==> src/rtl/mem_access_stage.sv <==
// ---------------------------------------------------------------------------
// mem_access_stage
//   MEM-stage controller sitting between the EX/MEM and MEM/WB pipeline
//   registers. Loads and stores are issued to a variable-latency data memory
//   over a req/ack handshake. While an access is outstanding, stall freezes
//   the upstream stages. Results bound for writeback are registered here.
//
//   Optional feature macro: STORE_BUFFER_EN
//     Adds a one-entry posted-write buffer. A store retires immediately and
//     drains in the background from the DRAIN state. When the macro is
//     undefined, stores block exactly like loads.
//
// Ports
//   clk, rst       clock (rising edge), asynchronous active-high reset
//   ex_valid       EX/MEM slot holds a real instruction
//   MemRead        load request
//   MemWrite       store request (wins over MemRead)
//   RegWrite_in    writeback control from EX/MEM
//   MemtoReg_in    writeback control from EX/MEM
//   Rd_in          destination register from EX/MEM
//   alu_result     ALU result / effective address
//   store_data     store data
//   stall          combinational freeze for PC, IF/ID, ID/EX, EX/MEM
//   dm_req         registered memory request
//   dm_we          1 = write access
//   dm_addr        registered memory address
//   dm_wdata       registered memory write data
//   dm_ack         memory done; dm_rdata valid in the same cycle
//   dm_rdata       memory read data
//   wb_valid       MEM/WB slot valid
//   wb_RegWrite    writeback enable, forced to 0 when the slot is empty
//   wb_MemtoReg    writeback mux select
//   wb_Rd          writeback destination
//   wb_alu_result  ALU result passed to writeback
//   wb_mem_data    load data passed to writeback
//   bus_err        sticky timeout flag, cleared only by rst
// ---------------------------------------------------------------------------
module mem_access_stage #(
  parameter int DATA_W  = 16,
  parameter int TIMEOUT = 255
) (
  input  logic              clk,
  input  logic              rst,
  input  logic              ex_valid,
  input  logic              MemRead,
  input  logic              MemWrite,
  input  logic              RegWrite_in,
  input  logic              MemtoReg_in,
  input  logic [3:0]        Rd_in,
  input  logic [DATA_W-1:0] alu_result,
  input  logic [DATA_W-1:0] store_data,
  output logic              stall,
  output logic              dm_req,
  output logic              dm_we,
  output logic [DATA_W-1:0] dm_addr,
  output logic [DATA_W-1:0] dm_wdata,
  input  logic              dm_ack,
  input  logic [DATA_W-1:0] dm_rdata,
  output logic              wb_valid,
  output logic              wb_RegWrite,
  output logic              wb_MemtoReg,
  output logic [3:0]        wb_Rd,
  output logic [DATA_W-1:0] wb_alu_result,
  output logic [DATA_W-1:0] wb_mem_data,
  output logic              bus_err
);

`ifdef STORE_BUFFER_EN
  typedef enum logic [1:0] {S_IDLE = 2'd0, S_WAIT = 2'd1, S_DRAIN = 2'd2} state_t;
`else
  typedef enum logic [1:0] {S_IDLE = 2'd0, S_WAIT = 2'd1} state_t;
`endif

  // The last WAIT/DRAIN cycle allowed before the access is abandoned.
  localparam logic [7:0] TIMEOUT_LAST = 8'(TIMEOUT - 1);

  state_t     state, state_next;
  logic [7:0] wait_cnt;
  logic       mem_op;
  logic       timeout_hit;

  assign mem_op      = ex_valid & (MemRead | MemWrite);
  // An ack in the final cycle wins over the timeout.
  assign timeout_hit = (wait_cnt == TIMEOUT_LAST) & ~dm_ack;

  // State register.
  always_ff @(posedge clk or posedge rst) begin
    if (rst) state <= S_IDLE;
    else     state <= state_next;
  end

  // Next-state logic.
  always_comb begin
    state_next = state;
    case (state)
      S_IDLE: begin
        if (mem_op) begin
`ifdef STORE_BUFFER_EN
          state_next = MemWrite ? S_DRAIN : S_WAIT;
`else
          state_next = S_WAIT;
`endif
        end
      end
      S_WAIT: begin
        if (dm_ack || timeout_hit) state_next = S_IDLE;
      end
`ifdef STORE_BUFFER_EN
      S_DRAIN: begin
        if (dm_ack || timeout_hit) state_next = S_IDLE;
      end
`endif
      default: state_next = S_IDLE;
    endcase
  end

  // Stall output. It is forced low during reset so the upstream stages are
  // released at the same moment the outstanding request is dropped.
  always_comb begin
    stall = 1'b0;
    case (state)
      S_IDLE: begin
`ifdef STORE_BUFFER_EN
        stall = mem_op & ~MemWrite;
`else
        stall = mem_op;
`endif
      end
      S_WAIT:  stall = ~dm_ack & ~timeout_hit;
`ifdef STORE_BUFFER_EN
      S_DRAIN: stall = mem_op;
`endif
      default: stall = 1'b0;
    endcase
    if (rst) stall = 1'b0;
  end

  // Memory interface, timeout counter and the MEM/WB register.
  always_ff @(posedge clk or posedge rst) begin
    if (rst) begin
      dm_req        <= 1'b0;
      dm_we         <= 1'b0;
      dm_addr       <= '0;
      dm_wdata      <= '0;
      wait_cnt      <= '0;
      wb_valid      <= 1'b0;
      wb_RegWrite   <= 1'b0;
      wb_MemtoReg   <= 1'b0;
      wb_Rd         <= '0;
      wb_alu_result <= '0;
      wb_mem_data   <= '0;
      bus_err       <= 1'b0;
    end else begin
      case (state)
        S_IDLE: begin
          if (mem_op) begin
            dm_req   <= 1'b1;
            dm_we    <= MemWrite;
            dm_addr  <= alu_result;
            dm_wdata <= store_data;
            wait_cnt <= '0;
`ifdef STORE_BUFFER_EN
            // A posted store retires now while the buffer drains.
            if (MemWrite) begin
              wb_valid      <= 1'b1;
              wb_RegWrite   <= RegWrite_in;
              wb_MemtoReg   <= MemtoReg_in;
              wb_Rd         <= Rd_in;
              wb_alu_result <= alu_result;
            end else begin
              wb_valid    <= 1'b0;
              wb_RegWrite <= 1'b0;
            end
`else
            wb_valid    <= 1'b0;
            wb_RegWrite <= 1'b0;
`endif
          end else begin
            wb_valid      <= ex_valid;
            wb_RegWrite   <= ex_valid & RegWrite_in;
            wb_MemtoReg   <= MemtoReg_in;
            wb_Rd         <= Rd_in;
            wb_alu_result <= alu_result;
          end
        end

        S_WAIT: begin
          // The stalled instruction is still held in EX/MEM, so its
          // writeback controls are taken straight from the inputs.
          if (dm_ack) begin
            dm_req        <= 1'b0;
            wb_valid      <= 1'b1;
            wb_RegWrite   <= RegWrite_in;
            wb_MemtoReg   <= MemtoReg_in;
            wb_Rd         <= Rd_in;
            wb_alu_result <= alu_result;
            if (!dm_we) wb_mem_data <= dm_rdata;
          end else if (timeout_hit) begin
            // Retire the instruction without a register write.
            dm_req        <= 1'b0;
            bus_err       <= 1'b1;
            wb_valid      <= 1'b1;
            wb_RegWrite   <= 1'b0;
            wb_MemtoReg   <= MemtoReg_in;
            wb_Rd         <= Rd_in;
            wb_alu_result <= alu_result;
          end else begin
            wait_cnt    <= wait_cnt + 8'd1;
            wb_valid    <= 1'b0;
            wb_RegWrite <= 1'b0;
          end
        end

`ifdef STORE_BUFFER_EN
        S_DRAIN: begin
          if (dm_ack) begin
            dm_req <= 1'b0;
          end else if (timeout_hit) begin
            dm_req  <= 1'b0;
            bus_err <= 1'b1;
          end else begin
            wait_cnt <= wait_cnt + 8'd1;
          end
          // Non-memory instructions keep flowing while the buffer drains.
          if (mem_op) begin
            wb_valid    <= 1'b0;
            wb_RegWrite <= 1'b0;
          end else begin
            wb_valid      <= ex_valid;
            wb_RegWrite   <= ex_valid & RegWrite_in;
            wb_MemtoReg   <= MemtoReg_in;
            wb_Rd         <= Rd_in;
            wb_alu_result <= alu_result;
          end
        end
`endif

        default: begin
          dm_req      <= 1'b0;
          wb_valid    <= 1'b0;
          wb_RegWrite <= 1'b0;
        end
      endcase
    end
  end

endmodule
==> config.mk <==
export PLATFORM = asap7
export DESIGN_NAME = mem_access_stage
export DESIGN_NICKNAME = d
export VERILOG_FILES = /design/src/rtl/mem_access_stage.sv
export SDC_FILE = /design/constraint.sdc
export NUM_CORES = 1
export LEC_CHECK = 0
export BUFFER_PORTS_ARGS = -buffer_cell BUFx2_ASAP7_75t_R
export CAP_MARGIN = 10
export CORE_UTILIZATION = 29
export CORNER = BC
export CTS_CLUSTER_DIAMETER = 50
export DETAILED_ROUTE_END_ITERATION = 16
export PLACE_DENSITY = 0.58
export RECOVER_POWER = 50
export SETUP_SLACK_MARGIN = 5.0
export SLEW_MARGIN = 5
export SYNTH_ARGS = -nofsm -noshare
export SYNTH_HDL_FRONTEND = slang
export SYNTH_SLANG_ARGS = --single-unit
==> constraint.sdc <==
# times in ps, capacitances in fF
create_clock -name clk -period 245 [get_ports clk]
set_input_delay 24.5 -clock clk [delete_from_list [all_inputs] [get_ports clk]]
set_output_delay 24.5 -clock clk [all_outputs]
set_load 5 [all_outputs]
# Word level (Yosys, flattened, before mapping)
# Index checks and enable logic that the tools add are counted.
# totals
regBits	84
latchBits	0
ram_bits	0
mem_bits_ro	0
inputBits	60
output_inout_bits	75
word_cells	72
n_memories	0
# classes
add_sub_neg	1
multipliers	0
n_div	0
order_cmp	0
n_eq_ne	8
shifts	0
n_mux	32
bitwise_logic	8
reduce_logical	10
# op_table
cell	n
$mux 16	3
$pmux 16 s2	1
$mux 8	3
$pmux 8 s2	1
$mux 1	12
$mux 4	3
$ne 2x2->1 const B	5
$pmux 1 s2	5
$reduce_and 3->1	3
$add 8x1->8 const B	1
$eq 8x8->1 const B	1
$pmux 4 s2	1
$reduce_and 2->1	3
$and 1x1->1	4
$mux 2	2
$pmux 2 s2	1
$reduce_and 4->1	1
$ne 3x3->1 const B	1
$not 1->1	3
$eq 2x1->1 const B	1
$logic_not 2->1	1
$reduce_bool 2->1	1
$logic_or 1x1->1	1
$or 1x1->1	1

# Longest topological paths before layout
# Gate-level depths: netlist (run 1).
# logic_depth
depth_word	6
depth_mapped	6
depth_no_buf	5

# Least setup slack after synthesis (run 1)
# No wires, ideal clock.
# synth_path
path_type	input -> output
start	input port rst
end	output port stall
arrival_ps	245.5
required_ps	220.5
path_slack_ps	-25.0
cell_stages	2
cell_sequence	INVx1 -> AND2x2
# synth_via
elab_chain_cells	1
# synth_lines
item	line_no	text
start: declaration	43	input logic rst,
$mux 1	135	if (rst) stall = 1'b0;
end: declaration	52	output logic stall,
# Every way passes these cells.

# Final worst setup path (run 1)
# layout_path
start	register wait_cnt[5]
end	output port stall
# layout_via
elab_chain_cells	6
# layout_lines
item	line_no	text
start: declaration	78	logic [7:0] wait_cnt;
start signal: assignment	208	wait_cnt <= wait_cnt + 8'd1;
$eq 8x8->1	84	assign timeout_hit = (wait_cnt == TIMEOUT_LAST) & ~dm_ack;
$and 1x1->1	84	
$not 1->1	129	S_WAIT: stall = ~dm_ack & ~timeout_hit;
$and 1x1->1	129	
$pmux 1 s2	121	case (state)
$mux 1	135	
# Every way passes these cells.

==> results of run 1 <==
-- worst min-delay path, delay by kind of cell --
kind                   cells  cell delay, ps
and+or+nand+nor            1              13
buffers and inverters      3              36
-- area by class of cell --
class | instances | area share, %
Inverter | 86 | 4.62
Multi-Input combinational cell | 187 | 23.0
Sequential cell | 82 | 37.9
Clock inverter | 6 | 0.694
Tap cell | 102 | 3.63
Tie cell | 82 | 4.38
Clock buffer | 10 | 1.41
Timing Repair Buffer | 269 | 24.4
-- worst min-delay path by stage --
stage,from,to,cells past startpoint
finish,RegWrite_in,wb_RegWrite$_DFF_PP0_,4
global route,RegWrite_in,wb_RegWrite$_DFF_PP0_,4
CTS,alu_result[5],dm_addr[5]$_DFFE_PP0P_,3
detailed placement,bus_err$_DFFE_PP0P_,bus_err$_DFFE_PP0P_,1
global placement,bus_err$_DFFE_PP0P_,bus_err$_DFFE_PP0P_,1
floorplan,RegWrite_in,wb_RegWrite$_DFF_PP0_,1
-- cells in the mapped netlist (3+ instances only) --
| library cell | number |
|---|---|
| INVx1 | 85 |
| DFFASRHQNx1 | 82 |
| OA21x2 | 49 |
| OR2x2 | 35 |
| OA211x2 | 22 |
| AO21x2 | 20 |
| NAND2x1 | 19 |
| BUFx2 | 15 |
| AO21x1 | 7 |
| OAI21x1 | 5 |
| BUFx3 | 4 |
| BUFx6f | 4 |
| NOR2x1 | 4 |
| OR3x1 | 4 |
| OR4x1 | 4 |
| AND2x2 | 3 |
| AO22x1 | 3 |
-- metal layers --
layer / share of wire (%) / track usage (%) / routed length (µm) / up-vias
M4: 11 / 2.75 / 151 / 79
M2: 37 / 14.6 / 519 / 2585
M5: 4.7 / 2.58 / 67 / 0
M1: - / - / - / 1794
M7: 0 / 0 / 0 / -
M3: 48 / 14.1 / 677 / 278
M6: 0 / 0 / 0 / 0
-- flip-flops by register name, summed over array words and instances, names as in the netlist --
name,count
bus_err,1
wb_alu_result,16
wb_valid,1
wb_Rd,4
dm_we,1
wb_RegWrite,1
wait_cnt,8
wb_MemtoReg,1
dm_addr,16
dm_req,1
wb_mem_data,16
dm_wdata,16
-- metrics by stage --
| step | instance area, µm² | setup slack [ps] | utilization (%) |
|---|---|---|---|
| finish | 82.0 | 8.13 | 43.1 |
| global route | 82.0 | 1.13 | 43.1 |
| CTS | 80.9 | 5.86 | 42.5 |
| detailed placement | 71.1 | 33.3 | 37.3 |
| global placement | 71.1 | 36.1 | 37.3 |
| floorplan | 59.3 | 31.8 | - |
-- logic make-up (layout without fill, tap and decap cells) --
| logic type | after synthesis | count (layout) | share of synthesized area (%) |
|---|---|---|---|
| AOI/OAI and AO/OA | 111 | 111 | 21.3 |
| buffers and inverters | 109 | 371 | 10.4 |
| DFF | 82 | 82 | 55.8 |
| other | 1 | 82 | 0.0785 |
| and+or+nand+nor | 76 | 76 | 12.4 |
-- power by group --
part	internal, mW	switching (mW)
Clock	0.133	0.201
Combinational	0.404	0.470
Sequential	0.644	0.0749
Total	1.18	0.745
-- timing repair --
| action | in CTS | in global routing |
|---|---|---|
| setup endpoints to repair | 1 | 1 |
| hold endpoints to repair | 72 | 26 |
| hold buffers | 105 | 13 |
| pin swaps | 1 | 0 |
| gates resized for setup | 1 | 3 |
| setup buffers | 5 | 1 |
==> flow_summary.toml, run 1 <==
[route]
wl_um = 1420
via_per_inst = 5.75
drt_pass1_iterations = 2
wl_per_cell_um = 1.72
drtIter0Drc = 120
drcViolationCount = 0
antenna_left = 0
dr_total_vias = 4736

[finish]
fin_cells = 824
layout_common_cells = "252 x BUFx2, 85 x INVx1, 82 x DFFASRHQNx1, 82 x TIEHIx1, 49 x OA21x2"
nFillCells = 972
fin_nets = 777
drive_gt1_share_pct = 57.5
register_area_um2 = 31.1
multi_input_area_um2 = 18.8
diodes = 0
layout_commonest_cell = "BUFx2"
area_growth_pct = 47.1

[floorplanning]
die_w_um = 15.9
core-area_um2 = 190
pin_count = 135
die_h_um = 15.9
die_area_um2 = 252
start_util_pct = 29.3
fp-row-count = 51

[logic_synthesis]
synth_top_area_share_pct = 55.8
avgSynthCellArea_um2 = 0.147
synthArstFlopShare_pct = 100
yosys.area.top_type = "DFFASRHQNx1"
syn_area_um2 = 55.7
synth.area.top_cells = "DFFASRHQNx1 56%, OA21x2 9.0%, INVx1 6.7%, OR2x2 5.5%, OA211x2 4.6%"
yosys_warnings = 1
synthCells = 379
ys_ff_latch = 82
synth_cell_type_count = 28
ys_seq_area_share_pct = 55.8
synth_top_flop_cell = "DFFASRHQNx1"

[cts]
cts_tree = "built"
clockBufferDepth = 2
clk_pin_slew_ps = 24
h-tree-depth = 3
cts_buffers = 9
clock_latency_ps = 49
cts-root-buf = "BUFx4"
cts.sinks = 82

[grt]
grt_max_degree = 83
grt_pass1_vias = 4604
grt_pass1_wl_um = 2200
grt.total_usage_pct = 6.93
overflow = 0

[worst_setup_path]
startpoint_type = "register"
reg2reg_slack_ps = 30
cpPeakStageDelay_ps = 47
reg2reg_from = "wait_cnt[5]$_DFFE_PP0P_"
worstSetupPathType = "reg2out"
cp.arrival_ps = 212
critical_path.cell_chain = "OR4x1 -> OR5x1 -> OAI21x1 -> INVx3 -> AND2x4 -> BUFx6f"
crit_end = "stall"
rr_worst_depth = 6
startpoint = "wait_cnt[5]$_DFFE_PP0P_"
cp_max_fo = 2
slowest_stage = "DFFASRHQNx1"
crit_family = "simple AND/OR/NAND/NOR gates"
crit_required_ps = 221
crit_cells = 6
cp-end-kind = "output port"
r2r-end = "wait_cnt[6]$_DFFE_PP0P_"
critPathBufInv = 2

[timing]
period_minus_slack_ps = 237
holdWs_ps = 8.48
fin_crit_sh_pct = 96.7
fin_worst_skew_ps = 2.80
tightest_slew_ps = 313
fin_tns_setup_ps = 0
relSlewSlack_pct = 2.27
slew_viol_final = 0
max_freq_ghz = 4.22
setup_violations = 0
rsz0062_at_grt = "yes"
hold_viol_final = 0

[placed_design]
placed_cells = 684
place.gp.congestion = 0.543
hpwl_um = 927
io_buffers = 134

[worst_hold_path]
min-delay-path-class = "in2reg"

[pwr]
power_leakage_nw = 39.6
power.total_mw = 1.93
ir_worst_vdd_uv = 4470
p_per_area_nw_per_um2 = 23500

[run_status]
outcome = "completed"

[flow_run]
maxCapViolCount = 0
No activity file was read; power rests on OpenSTA's default activity.
==> run 2: changes to the inputs <==
--- a/config.mk
+++ b/config.mk
@@ -11,8 +11,8 @@
 export CORNER = BC
 export CTS_CLUSTER_DIAMETER = 50
 export DETAILED_ROUTE_END_ITERATION = 16
+export GPL_ROUTABILITY_DRIVEN = 0
 export PLACE_DENSITY = 0.58
-export RECOVER_POWER = 50
 export SETUP_SLACK_MARGIN = 5.0
 export SLEW_MARGIN = 5
 export SYNTH_ARGS = -nofsm -noshare
==> run 2 against run 1 <==
Against the previous run:
- routed wire length about the same
- global-route usage did not move
- largest power group unchanged
- fmax is essentially flat
- highest routed layer unchanged
- worst hold slack barely moved
- via count is the same
- flip-flop and latch count unchanged
- cell area up 0.11%
- register-to-register slack hardly changed
- clock-buffer cell count is the same
- critical path type unchanged
- die area unchanged
==> flow_summary.toml, run 2 (synthesis gave the netlist of run 1 again) <==
[grt]
overflow = 0
grt_pass1_wl_um = 2200
grt_pass1_vias = 4604
grt.total_usage_pct = 6.93
grt_max_degree = 83

[timing]
relSlewSlack_pct = 46.2
setup_violations = 0
rsz0062_at_grt = "yes"
fin_ws_ps = 8.17
period_minus_slack_ps = 237
fin_crit_sh_pct = 96.7
tightest_slew_ps = 172
slew_viol_final = 0
fin_tns_setup_ps = 0
fin_worst_skew_ps = 2.80
max_freq_ghz = 4.22
hold_viol_final = 0

[worst_setup_path]
cp-end-kind = "output port"
cp_max_fo = 2
startpoint_type = "register"
cp.arrival_ps = 212
worstSetupPathType = "reg2out"
crit_required_ps = 221

[floorplanning]
fp-row-count = 51
start_util_pct = 29.3
core-area_um2 = 190
die_w_um = 15.9
pin_count = 135
die_h_um = 15.9
die_area_um2 = 252

[route]
via_per_inst = 5.75
wl_m2_um = 519
wl_per_cell_um = 1.72
drcViolationCount = 0
antenna_left = 0
m4WireLength_um = 151
dr_total_vias = 4736
drt_pass1_iterations = 2
wl_um = 1410
drtIter0Drc = 120
dr_wl_m3_um = 677

[finish]
nFillCells = 970
fin_area_um2 = 82.1
register_area_um2 = 31.1
multi_input_area_um2 = 18.8
diodes = 0
fin_cells = 824
layout_common_cells = "251 x BUFx2, 84 x INVx1, 82 x DFFASRHQNx1, 82 x TIEHIx1, 49 x OA21x2"
fin_nets = 777
fin_util_pct = 43.1
layout_commonest_cell = "BUFx2"
area_growth_pct = 47.3
drive_gt1_share_pct = 57.6

[pwr]
clkPwrFrac_pct = 17.3
switchingPower_mw = 0.745
combinationalPowerShare_pct = 45.4
p_seq_share_pct = 37.2
p_per_area_nw_per_um2 = 23500
ir_worst_vdd_uv = 4460
switching_share_pct = 38.7
power.internal_mw = 1.18
power_leakage_nw = 39.7

[placed_design]
dpl_cell_area_um2 = 71.1
place_ws_ps = 33.3
hpwl_um = 927
placed_cells = 684
io_buffers = 134

[cts]
clockBufferDepth = 2
h-tree-depth = 3
cts.sinks = 82
clock_latency_ps = 49
clk_pin_slew_ps = 24
cts_buffers = 9
cts_tree = "built"
cts-root-buf = "BUFx4"

[worst_hold_path]
min-delay-path-class = "in2reg"

[run_status]
outcome = "completed"

[flow_run]
maxCapViolCount = 0
-- run 2: cell count changes in the layout (fill, tap and decap cells not counted) --
cell,delta
BUFx2,-1
BUFx6f,+1
INVx1,-1
INVx2,+1
-- run 2: repair_timing --
action / 4_1_cts / 5_1_grt
pin swaps: 1 / 0
setup buffers: 5 / 1
endpoints found under the setup margin: 1 / 1
hold buffers: 105 / 13
resized for setup: 1 / 3
hold endpoints to repair: 72 / 26
-- run 2: metal layers --
| layer | vias up | global-route usage, % | share of wire [%] |
|---|---|---|---|
| M7 | - | 0 | 0 |
| M6 | 0 | 0 | 0 |
| M5 | 0 | 2.58 | 4.7 |
| M4 | 79 | 2.75 | 11 |
| M3 | 278 | 14.1 | 48 |
| M2 | 2585 | 14.6 | 37 |
| M1 | 1794 | - | - |
-- run 2: worst paths after layout --
check / start / end / slack [ps] / cells after the start
worst max-delay path: wait_cnt[5]$_DFFE_PP0P_ / stall / 8 / 6
worst min-delay path: RegWrite_in / wb_RegWrite$_DFF_PP0_ / 8 / 4
worst max register to register: wait_cnt[5]$_DFFE_PP0P_ / wait_cnt[6]$_DFFE_PP0P_ / 30 / 6
worst min register to register: bus_err$_DFFE_PP0P_ / bus_err$_DFFE_PP0P_ / 37 / 1
max in group asynchronous: rst / dm_addr[10]$_DFFE_PP0P_ / 166 / 5
min in group asynchronous: rst / dm_wdata[13]$_DFFE_PP0P_ / 17 / 5
-- run 2: worst max-delay path, cell delays in order (launching register included) --
cell	delay [ps]
DFFASRHQNx1	47
OR4x1	28
OR5x1	33
OAI21x1	17
INVx3	9
AND2x4	15
BUFx6f	13
-- run 2: final cells by class --
| class | instances | area share (%) |
|---|---|---|
| sequential | 82 | 37.9 |
| timing repair buffer | 269 | 24.4 |
| multi-input combinational | 187 | 23.0 |
| inverter | 86 | 4.64 |
| tie | 82 | 4.37 |
| tap | 102 | 3.62 |
| clock buffer | 10 | 1.40 |
| clock inverter | 6 | 0.693 |
-- run 2: stage by stage --
| stage | total power, mW | hold WS [ps] |
|---|---|---|
| CTS | 1.93 | 0.000465 |
| finish | 1.93 | 8.48 |
| global placement | 1.54 | 37.3 |
| global route | 1.99 | 4.60 |
| detailed placement | 1.54 | 37.5 |
| floorplan | 1.35 | 26.8 |
-- run 2: power groups by stage --
stage	Sequential, mW	Combinational (mW)	Clock (mW)
2_1_floorplan	0.720	0.630	0
6_report	0.717	0.874	0.334
4_1_cts	0.716	0.869	0.341
5_1_grt	0.724	0.910	0.356
3_3_place_gp	0.737	0.800	0
3_5_place_dp	0.739	0.805	0
==> run 3: changes to the inputs <==
--- a/config.mk
+++ b/config.mk
@@ -12,7 +12,7 @@
 export CTS_CLUSTER_DIAMETER = 50
 export DETAILED_ROUTE_END_ITERATION = 16
 export GPL_ROUTABILITY_DRIVEN = 0
-export PLACE_DENSITY = 0.58
+export PLACE_DENSITY = 0.56
 export SETUP_SLACK_MARGIN = 5.0
 export SLEW_MARGIN = 5
 export SYNTH_ARGS = -nofsm -noshare
==> run 3 against run 2 <==
Against the previous run:
- flip-flop and latch count unchanged
- setup slack better by 4.9 ps
- die area did not move
==> flow_summary.toml, run 3 (synthesis gave the netlist of run 1 again) <==
[timing]
hold_viol_final = 0
setup_violations = 0
fin_worst_skew_ps = 2.99
relSlewSlack_pct = 48.3
fin_crit_sh_pct = 94.7
max_freq_ghz = 4.31
tightest_slew_ps = 166
fin_tns_setup_ps = 0
period_minus_slack_ps = 232
slew_viol_final = 0
rsz0062_at_grt = "yes"

[finish]
layout_commonest_cell = "BUFx2"
fin_area_um2 = 80.5
fin_cells = 803
drive_gt1_share_pct = 56.3
layout_common_cells = "232 x BUFx2, 84 x INVx1, 82 x DFFASRHQNx1, 82 x TIEHIx1, 49 x OA21x2"
diodes = 0
area_growth_pct = 44.4
fin_nets = 758

[worst_setup_path]
cp.arrival_ps = 207
cp-end-kind = "output port"
crit_required_ps = 221
crit_end = "stall"
r2r-end = "wb_alu_result[9]$_DFFE_PP0P_"
cp_max_fo = 2
reg2reg_slack_ps = 43
worstSetupPathType = "reg2out"
startpoint = "wait_cnt[2]$_DFFE_PP0P_"
reg2reg_from = "wait_cnt[2]$_DFFE_PP0P_"
rr_worst_depth = 5
startpoint_type = "register"

[cts]
cts_tree = "built"
clk_pin_slew_ps = 19
cts-root-buf = "BUFx4"
cts.sinks = 82
cts_buffers = 9
clock_latency_ps = 47
h-tree-depth = 3
clockBufferDepth = 2

[floorplanning]
die_w_um = 15.9
pin_count = 135
core-area_um2 = 190
die_h_um = 15.9
fp-row-count = 51
die_area_um2 = 252
start_util_pct = 29.3

[route]
drcViolationCount = 0
drt_pass1_iterations = 3
via_per_inst = 5.78
drtIter0Drc = 81
dr_total_vias = 4641
wl_um = 1390
antenna_left = 0
wl_per_cell_um = 1.72

[placed_design]
dpl_cell_area_um2 = 71.0
hpwl_um = 944
placed_cells = 684
io_buffers = 134

[pwr]
ir_worst_vdd_uv = 4580
power_leakage_nw = 38.6
power.total_mw = 1.90
p_per_area_nw_per_um2 = 23600

[flow_run]
maxCapViolCount = 0

[grt]
grt.total_usage_pct = 6.82
overflow = 0
grt_pass1_wl_um = 2170
grt_pass1_vias = 4452
grt_max_degree = 83

[run_status]
outcome = "completed"

[worst_hold_path]
min-delay-path-class = "in2reg"
==> run 3: what timing repair did <==
| item | CTS | global route |
|---|---|---|
| resized for setup | 1 | 3 |
| hold buffers | 85 | 13 |
| pin swaps | 1 | 2 |
| endpoints found under the hold margin | 72 | 16 |
| setup buffers | 4 | 3 |
| setup endpoints to repair | 1 | 1 |
==> run 3: layout make-up <==
class / instances / area, µm²
Sequential cell: 82 / 31.1
Tie cell: 82 / 3.59
Multi-Input combinational cell: 187 / 18.8
Timing Repair Buffer: 250 / 18.6
Clock inverter: 2 / 0.146
Clock buffer: 12 / 1.40
Fill cell: 993 / 110
Inverter: 86 / 3.81
Tap cell: 102 / 2.97
==> run 3: power by group <==
group / switching [mW] / leakage, nW / internal, mW
registers: 0.0738 / 9.79 / 0.643
logic: 0.466 / 27.6 / 0.400
clock network: 0.170 / 1.21 / 0.143
==> run 3: worst max-delay path, cell delays in order (launching register included) <==
cell	delay (ps)
DFFASRHQNx1	45
OR4x1	28
OR5x1	35
OAI21x1	16
INVx3	8
AND2x4	14
BUFx6f	13
==> run 3: metrics by stage <==
stage | setup slack [ps] | hold slack [ps] | utilization [%]
2_1_floorplan | 31.8 | 26.8 | -
3_3_place_gp | 35.8 | 37.4 | 37.3
3_5_place_dp | 32.5 | 37.8 | 37.3
4_1_cts | 8.30 | 0.0488 | 41.6
5_1_grt | 4.33 | 0.131 | 42.3
6_report | 13.0 | 3.20 | 42.3
==> run 3: worst min-delay path by stage <==
stage	startpoint	end	cells after the start
5_1_grt	alu_result[2]	dm_addr[2]$_DFFE_PP0P_	3
3_3_place_gp	bus_err$_DFFE_PP0P_	bus_err$_DFFE_PP0P_	1
2_1_floorplan	RegWrite_in	wb_RegWrite$_DFF_PP0_	1
3_5_place_dp	bus_err$_DFFE_PP0P_	bus_err$_DFFE_PP0P_	1
6_report	alu_result[2]	dm_addr[2]$_DFFE_PP0P_	3
4_1_cts	dm_rdata[11]	wb_mem_data[11]$_DFFE_PP0P_	3
==> run 3: routing by layer <==
layer  wire length (µm)  global-route usage (%)  up-vias
M7                    0                       0        -
M2                  518                    14.7     2537
M4                  118                    2.00       81
M5                   79                    3.17        0
M3                  669                    13.6      269
M6                    0                       0        0
M1                    -                       -     1754
